--- src/rtl/uart_rx_fsm.sv ---
// UART receive front end: start detect, 3-sample majority vote, LSB-first shift,
// optional parity via an external checker, stop check. Optional input sync: UART_RX_SYNC_EN.
module uart_rx_fsm #(
   parameter int DATA_WIDTH     = 8,
   parameter int PRESCALE_WIDTH = 6
) (
   input  logic                      CLK,
   input  logic                      RST,
   input  logic                      RX_IN,
   input  logic [PRESCALE_WIDTH-1:0] Prescale,
   input  logic                      PAR_EN,
   input  logic                      PAR_TYP,
   input  logic                      parity_Error,
   output logic                      parity_check_Enable,
   output logic                      parity_Sampled_bit,
   output logic                      parity_type,
   output logic [DATA_WIDTH-1:0]     parity_P_Data,
   output logic [DATA_WIDTH-1:0]     P_DATA,
   output logic                      data_valid,
   output logic                      Par_Err,
   output logic                      Stp_Err
);

   // state  | meaning
   // IDLE   | line idle, waiting for RX low
   // START  | start bit, glitch rejected at bit end
   // DATA   | DATA_WIDTH data bits, LSB first
   // PARITY | parity bit, checker enabled at bit end
   // STOP   | stop bit, frame result issued at bit end
   typedef enum logic [2:0] {S_IDLE, S_START, S_DATA, S_PARITY, S_STOP} state_t;

   localparam int BW = $clog2(DATA_WIDTH + 1);

   state_t                    r_state;
   logic [PRESCALE_WIDTH-1:0] r_edge_cnt;
   logic [PRESCALE_WIDTH-1:0] r_pre;
   logic [BW-1:0]             r_bit_cnt;
   logic [2:0]                r_samp;
   logic                      r_par_en;
   logic                      r_par_typ;
   logic                      r_par_fail;
   logic                      r_chk_en;
   logic [DATA_WIDTH-1:0]     r_shift;
   logic [DATA_WIDTH-1:0]     r_data;
   logic                      r_dv;
   logic                      r_perr;
   logic                      r_serr;

   logic                      w_rx;
   logic                      w_vote;
   logic                      w_bit_end;
   logic                      w_pre_end;
   logic [PRESCALE_WIDTH-1:0] w_half;

`ifdef UART_RX_SYNC_EN
   logic [1:0] r_sync;
   always_ff @(posedge CLK or negedge RST) begin
      if (!RST) r_sync <= 2'b11;
      else      r_sync <= {r_sync[0], RX_IN};
   end
   assign w_rx = r_sync[1];
`else
   assign w_rx = RX_IN;
`endif

   assign w_half    = r_pre >> 1;
   assign w_bit_end = (r_edge_cnt == r_pre - PRESCALE_WIDTH'(1));
   assign w_pre_end = (r_edge_cnt == r_pre - PRESCALE_WIDTH'(2));
   assign w_vote    = (r_samp[0] & r_samp[1]) | (r_samp[0] & r_samp[2]) | (r_samp[1] & r_samp[2]);

   always_ff @(posedge CLK or negedge RST) begin
      if (!RST) begin
         r_state    <= S_IDLE;
         r_edge_cnt <= '0;
         r_pre      <= '0;
         r_bit_cnt  <= '0;
         r_samp     <= '0;
         r_par_en   <= 1'b0;
         r_par_typ  <= 1'b0;
         r_par_fail <= 1'b0;
         r_chk_en   <= 1'b0;
         r_shift    <= '0;
         r_data     <= '0;
         r_dv       <= 1'b0;
         r_perr     <= 1'b0;
         r_serr     <= 1'b0;
      end else begin
         r_dv     <= 1'b0;
         r_perr   <= 1'b0;
         r_serr   <= 1'b0;
         // Raised one cycle early so the checker sees it exactly at edge P-1
         r_chk_en <= (r_state == S_PARITY) && w_pre_end;

         if (r_state != S_IDLE) begin
            if (r_edge_cnt == w_half - PRESCALE_WIDTH'(1)) r_samp[0] <= w_rx;
            if (r_edge_cnt == w_half)                      r_samp[1] <= w_rx;
            if (r_edge_cnt == w_half + PRESCALE_WIDTH'(1)) r_samp[2] <= w_rx;
            if (w_bit_end) r_edge_cnt <= '0;
            else           r_edge_cnt <= r_edge_cnt + PRESCALE_WIDTH'(1);
         end

         case (r_state)
            S_IDLE: begin
               if (!w_rx) begin
                  r_state    <= S_START;
                  r_edge_cnt <= PRESCALE_WIDTH'(1);
                  r_pre      <= Prescale;
                  r_par_en   <= PAR_EN;
                  r_par_typ  <= PAR_TYP;
                  r_par_fail <= 1'b0;
               end
            end
            S_START: begin
               if (w_bit_end) begin
                  r_bit_cnt <= '0;
                  r_state   <= w_vote ? S_IDLE : S_DATA;
               end
            end
            S_DATA: begin
               if (w_bit_end) begin
                  r_shift   <= {w_vote, r_shift[DATA_WIDTH-1:1]};
                  r_bit_cnt <= r_bit_cnt + BW'(1);
                  if (r_bit_cnt == BW'(DATA_WIDTH - 1))
                     r_state <= r_par_en ? S_PARITY : S_STOP;
               end
            end
            S_PARITY: begin
               if (w_bit_end) begin
                  r_par_fail <= parity_Error;
                  r_state    <= S_STOP;
               end
            end
            S_STOP: begin
               if (w_bit_end) begin
                  if (r_par_fail || !w_vote) begin
                     r_perr <= r_par_fail;
                     r_serr <= !w_vote;
                  end else begin
                     r_data <= r_shift;
                     r_dv   <= 1'b1;
                  end
                  // A low line on the last stop edge is the next start bit's edge 0
                  if (!w_rx) begin
                     r_state    <= S_START;
                     r_edge_cnt <= PRESCALE_WIDTH'(1);
                     r_pre      <= Prescale;
                     r_par_en   <= PAR_EN;
                     r_par_typ  <= PAR_TYP;
                     r_par_fail <= 1'b0;
                  end else begin
                     r_state <= S_IDLE;
                  end
               end
            end
            default: r_state <= S_IDLE;
         endcase
      end
   end

   assign parity_check_Enable = r_chk_en;
   assign parity_Sampled_bit  = w_vote;
   assign parity_type         = r_par_typ;
   assign parity_P_Data       = r_shift;
   assign P_DATA              = r_data;
   assign data_valid          = r_dv;
   assign Par_Err             = r_perr;
   assign Stp_Err             = r_serr;

endmodule

--- config.mk ---
export PLATFORM = ihp-sg13g2
export DESIGN_NAME = uart_rx_fsm
export DESIGN_NICKNAME = d
export VERILOG_FILES = /design/src/rtl/uart_rx_fsm.sv
export SDC_FILE = /design/constraint.sdc
export NUM_CORES = 1
export LEC_CHECK = 0
export BUFFER_PORTS_ARGS = -buffer_cell sg13g2_buf_2
export CAP_MARGIN = 20
export CORE_MARGIN = 30
export CORE_UTILIZATION = 25
export CTS_CLUSTER_SIZE = 7
export DETAILED_ROUTE_END_ITERATION = 8
export PLACE_DENSITY = 0.4
export SLEW_MARGIN = 20
export SYNTH_ARGS = -nofsm -noshare
export SYNTH_HDL_FRONTEND = slang
export SYNTH_SLANG_ARGS = --single-unit
--- constraint.sdc ---
create_clock -name CLK -period 2.7 [get_ports CLK]
set_clock_uncertainty 0.1 [all_clocks]
set_input_delay 0.405 -clock CLK [delete_from_list [all_inputs] [get_ports CLK]]
set_output_delay 0.405 -clock CLK [all_outputs]
set_load 0.01 [all_outputs]
==> results.toml, run 1 <==
[clock_tree]
clock-sinks = 45
cts_buffer_depth = 2
cts_resized = 0
h-tree-depth = 3
ctsHoldBuffers = 0
clkLatencyLatePin_ps = 230
cts_tree = "done"
post-cts-setup-buffer-count = 0
cts_buffers = 9
path_clk_slew_ps = 40
cts_root_buf = "buf_4"

[sta]
fin_ws_ps = 652
setup_viol = 0
rsz0062_at_grt = "no"
finalHoldViolations = 0
fmax_mhz = 488
fanout_violations = 0
tns_ps = 0
layout_min_cycle_time_ps = 2050
worstMarginPinSlew_ps = 459
slew_headroom_pct = 81.7
timing.final.crit_share_pct = 75.8
finalMaxSlewViolations = 0

[cells_and_area]
layout.nets = 329
finalInstanceArea_um2 = 5020
diodes = 0
drive_gt1_share_pct = 16.0
syn_to_final_growth_pct = 6.26

[routing]
avgViaCountPerCell = 6.41
wl_per_cell_um = 29.2
drtAntennaViolNets = 0
drtPass1Iterations = 4
drc = 0
vias = 2039
drt_iter0_drc = 60
wirelength_mm = 9.29

[logic_synthesis]
synth_xor_xnor_area_share_pct = 4.61
synthCells = 266
synth_mux_area_share_pct = 10.4
synth_warnings = 1
synth.most_common_cell = "dfrbpq_1"
syn_area_um2 = 4720
yosysTopAreaCellShare_pct = 46.7
dominantRegCellSynth = "dfrbpq_1"
yosys-top-cells-count = "dfrbpq_1, mux2_1, nor2_1"
ys_seq_area_share_pct = 46.7
synth_seq_cells = 45
yosys-top-cells-area = "dfrbpq_1, mux2_1, a21oi_1, buf_16, o21ai_1"
synth_compound_area_share_pct = 9.90
syn_area_per_cell_um2 = 17.8
synth_area_leader_cell = "dfrbpq_1"
synthDistinctLibCells = 35
synth_nets = 278
synthSimpleGateAreaFrac_pct = 20.3
synth_comb_area_leader = "simple AND/OR/NAND/NOR gates"

[die]
dieWidth_um = 197
die_area_um2 = 39000
die_h_um = 197
taps = 0
core_area_um2 = 18600
io_pins = 34
std_cell_rows = 36
start_util_pct = 25.4

[worst_setup_path]
cp.arrival_ps = 2050
crit_required_ps = 2700
slowest_delay_ps = 340
crit_top_cell = "buf_1"
end_kind = "flop"
path_class = "reg -> reg"
critPathLaunchType = "flop"
path_cells = "buf_1 -> nor2b_2 -> a22oi_1 -> a21o_1 -> a221oi_1 -> buf_1 -> buf_1 -> nor2b_2 -> nand4_1 -> nand3_1"
crit_fanout = 7
slowest_stage = "a221oi_1"

[grt]
grt_pass1_wl_mm = 14.0
grt_pass1_vias = 2086
grt_max_degree = 9
antenna_found_initial = 0
grt_use_total_pct = 3.20
overflow = 0

[pwr]
switchingPower_uw = 697
pwr-share-seq_pct = 52.9
ir_drop_uv = 2710
comb_power_share_pct = 34.5
swShare_pct = 30.5
p_int_mw = 1.59
p_leak_nw = 869
clkPwrFrac_pct = 12.6
powerDensity_nw_per_um2 = 455

[flow_run]
drv_cap = 0

[placed_design]
dpl_cell_area_um2 = 4870
io_buffers = 33
gp_congestion = 0.503
dpl.hpwl_mm = 7.11
dpl_worst_slack_ps = 624

[worst_hold_path]
hp-class = "reg -> reg"

[outcome]
outcome = "completed"
[worst max-delay path, delay by kind of cell (launching register included)]
family,cells,cell delay (ps)
buf+inv,3,540
compound gates,3,540
simple gates,4,530
flops,1,200
[final cells by class]
class | count | area (µm²)
Timing Repair Buffer | 56 | 466
Inverter | 12 | 67.1
Sequential cell | 45 | 2200
Clock inverter | 3 | 16.3
Multi-Input combinational cell | 193 | 2140
Fill cell | 1274 | 13600
Clock buffer | 9 | 131
[placed cells by master (no fill, tap or decap)]
cell / n
a21oi_2: 1
and4_1: 1
buf_2: 33
nor3_1: 14
a21o_1: 4
a221oi_1: 3
nand2b_1: 7
nand3b_1: 3
and3_1: 2
nand2_1: 15
nor2_1: 18
nor2b_2: 3
nand2_2: 1
and2_1: 6
nor4_1: 2
mux2_1: 26
nor2b_1: 9
a21oi_1: 15
buf_4: 9
buf_1: 23
inv_2: 1
inv_1: 14
nand3_1: 13
nor4_2: 1
or2_2: 1
mux2_2: 1
a22oi_1: 8
or2_1: 3
nand4_1: 6
xnor2_1: 9
o21ai_1: 15
xor2_1: 6
dfrbpq_1: 45
[layer usage]
metal   wire, µm  global-route usage, %
Metal5         0                      0
Metal3      4850                   6.05
Metal4        55                      0
Metal2      4390                   6.80
[registers in the layout, summed over array words and instances (netlist names)]
name and count:
r_par_fail 1, r_pre 6, Par_Err 1, r_samp 3, parity_check_Enable 1, r_state 3
r_par_en 1, parity_P_Data 8, r_bit_cnt 4, data_valid 1, r_edge_cnt 6, parity_type 1
Stp_Err 1, P_DATA 8
[through the flow]
stage / hold slack, ps / util (%) / power, mW / cells
CTS: 211 / 27.0 / 2.31 / 318
detailed placement: 192 / 26.2 / 2.01 / 306
global route: 228 / 27.0 / 2.43 / 318
finish: 204 / 27.0 / 2.28 / 318
floorplan: 173 / - / 1.94 / 266
global placement: 188 / 26.2 / 2.02 / 306
[power by group through the flow]
stage	clock network [mW]	registers, mW	logic [mW]
after global placement	0	1.23	0.794
after floorplan	0	1.18	0.752
after detailed placement	0	1.22	0.789
after global routing	0.331	1.23	0.875
final	0.288	1.21	0.788
after CTS	0.306	1.21	0.791
[final timing paths]
| path | cells after the start | slack [ps] | end | from |
|---|---|---|---|---|
| max | 10 | 650 | r_bit_cnt[0] | r_edge_cnt[1] |
| min | 2 | 200 | r_samp[1] | r_samp[1] |
| max reg2reg | 10 | 650 | r_bit_cnt[0] | r_edge_cnt[1] |
| min reg2reg | 2 | 200 | r_samp[1] | r_samp[1] |
| max in group asynchronous | 3 | 1630 | parity_P_Data[1] | RST |
| min in group asynchronous | 1 | 310 | r_pre[3] | RST |
[kinds of logic (layout without fill, tap and decap cells)]
kind of cell / Yosys count / in the layout
buffers and inverters: 28 / 80
AND/OR/NAND/NOR: 105 / 105
multiplexers: 27 / 27
AO/OA/AOI/OAI: 46 / 46
XOR/XNOR: 15 / 15
flip-flops: 45 / 45
(Power assumes the default switching activity.)
==> inputs of run 2 (changes only) <==
--- a/config.mk
+++ b/config.mk
@@ -11,7 +11,7 @@
 export CORE_UTILIZATION = 25
 export CTS_CLUSTER_SIZE = 7
 export DETAILED_ROUTE_END_ITERATION = 8
-export PLACE_DENSITY = 0.4
+export PLACE_DENSITY = 0.41
 export SLEW_MARGIN = 20
 export SYNTH_ARGS = -nofsm -noshare
 export SYNTH_HDL_FRONTEND = slang
==> constraint.sdc (replaced) <==
create_clock -name CLK -period 1.8 [get_ports CLK]
set_clock_uncertainty 0.1 [all_clocks]
set_input_delay 0.27 -clock CLK [delete_from_list [all_inputs] [get_ports CLK]]
set_output_delay 0.27 -clock CLK [all_outputs]
set_load 0.01 [all_outputs]
==> results.toml, run 2 (synthesis gave the netlist of run 1 again) <==
[cells_and_area]
syn_to_final_growth_pct = 10.3
final_util_pct = 28.0
final_common_cell = "dfrbpq_1"
instances_no_fill = 339
register_area_um2 = 2200
diodes = 0
final_cell_mix = "dfrbpq_1, buf_2, buf_1"
layout.nets = 350
drive_gt1_share_pct = 18.0
fillers = 1280
multi_input_area_um2 = 2140

[outcome]
outcome = "completed"

[grt]
antenna_found_initial = 0
grt_pass1_vias = 2239
grt_pass1_wl_mm = 15.2
grt_use_total_pct = 3.50
overflow = 0
grt_max_degree = 9

[routing]
metal4WireLength_um = 31
drtAntennaViolNets = 0
drt_iter0_drc = 62
wl_per_cell_um = 28.8
vias = 2099
wl_metal3_mm = 4.98
drtPass1Iterations = 4
wl_metal2_mm = 4.77
drc = 0
wirelength_mm = 9.78
avgViaCountPerCell = 6.19

[clock_tree]
cts_root_buf = "buf_4"
h-tree-depth = 3
clock-sinks = 45
cts_buffers = 9
cts_tree = "done"
cts_buffer_depth = 2
cts_resized = 0
path_clk_slew_ps = 50
clkLatencyLatePin_ps = 240

[worst_hold_path]
holdPathStages = 2
worstHoldStart = "Prescale[1]"
holdPathEnd = "r_pre[1]"
hp-class = "in -> reg"

[worst_setup_path]
reg2reg_depth = 9
crit_required_ps = 1810
timing.rr.start = "r_pre[1]"
r2r_slack_ps = 190
crit_fanout = 8
end_kind = "flop"
critPathLaunchType = "flop"
r2r-end = "parity_P_Data[7]"
cp.arrival_ps = 1620
path_class = "reg -> reg"

[die]
core_area_um2 = 18600
io_pins = 34
die_h_um = 197
taps = 0
die_area_um2 = 39000
dieWidth_um = 197
start_util_pct = 25.4
std_cell_rows = 36

[sta]
tns_ps = 0
rsz0062_at_grt = "no"
fmax_mhz = 622
fin_ws_ps = 191
layout_min_cycle_time_ps = 1610
fanout_violations = 0
slew_headroom_pct = 86.5
worstMarginPinSlew_ps = 339
setup_viol = 0
finalMaxSlewViolations = 0
finalHoldViolations = 0
timing.final.crit_share_pct = 89.4

[placed_design]
gp_congestion = 0.502
placed_cells = 325
dpl.hpwl_mm = 7.64
dpl_worst_slack_ps = -16.8
io_buffers = 33

[pwr]
powerDensity_nw_per_um2 = 681
ir_drop_uv = 6080
p_leak_nw = 856
finalPower_mw = 3.55

[flow_run]
drv_cap = 0
## run 2: layout make-up
type	count	share of cell area, %
Sequential cell	45	42.3
Multi-Input combinational cell	193	41.0
Timing Repair Buffer	77	12.6
Clock buffer	9	2.51
Inverter	12	1.29
Clock inverter	3	0.313
## run 2: worst max path at each step
stage,start,end,slack [ps],cells past startpoint
floorplan,r_edge_cnt[0],r_state[0],330,9
CTS,r_pre[1],parity_P_Data[7],170,9
finish,r_pre[1],parity_P_Data[7],190,9
global route,r_pre[1],r_edge_cnt[3],60,10
detailed placement,r_pre[1],parity_P_Data[7],-20,8
global placement,r_pre[1],parity_P_Data[7],40,8
## run 2: through the flow
step / area [µm²] / hold slack [ps]
2_1_floorplan: 4720 / 173
3_3_place_gp: 5050 / 192
3_5_place_dp: 5050 / 198
4_1_cts: 5210 / 103
5_1_grt: 5210 / 91.7
6_report: 5210 / 121
## run 2: timing repair
action | in CTS | in global routing
setup buffers | 2 | 0
endpoints found under the hold margin | 0 | 0
endpoints found under the setup margin | 17 | 0
hold buffers | 0 | 0
## run 2: layer usage
layer | global-route usage, % | vias up | share of wire, %
Metal5 | 0 | - | 0
Metal4 | 0 | 0 | 0.32
Metal3 | 6.21 | 6 | 51
Metal2 | 7.94 | 982 | 49
Metal1 | - | 1111 | -
## run 2: critical path: stages, from the launching register on
cell	delay, ps
dfrbpq_1	270
buf_2	150
nand3b_1	90
a21o_1	130
a221oi_1	140
buf_2	130
buf_8	90
nand3_1	80
buf_2	160
mux2_1	150
## run 2: report_power, final
| group | switching (mW) | internal (mW) |
|---|---|---|
| Clock | 0.246 | 0.189 |
| Combinational | 0.686 | 0.609 |
| Sequential | 0.162 | 1.65 |
| Total | 1.09 | 2.45 |
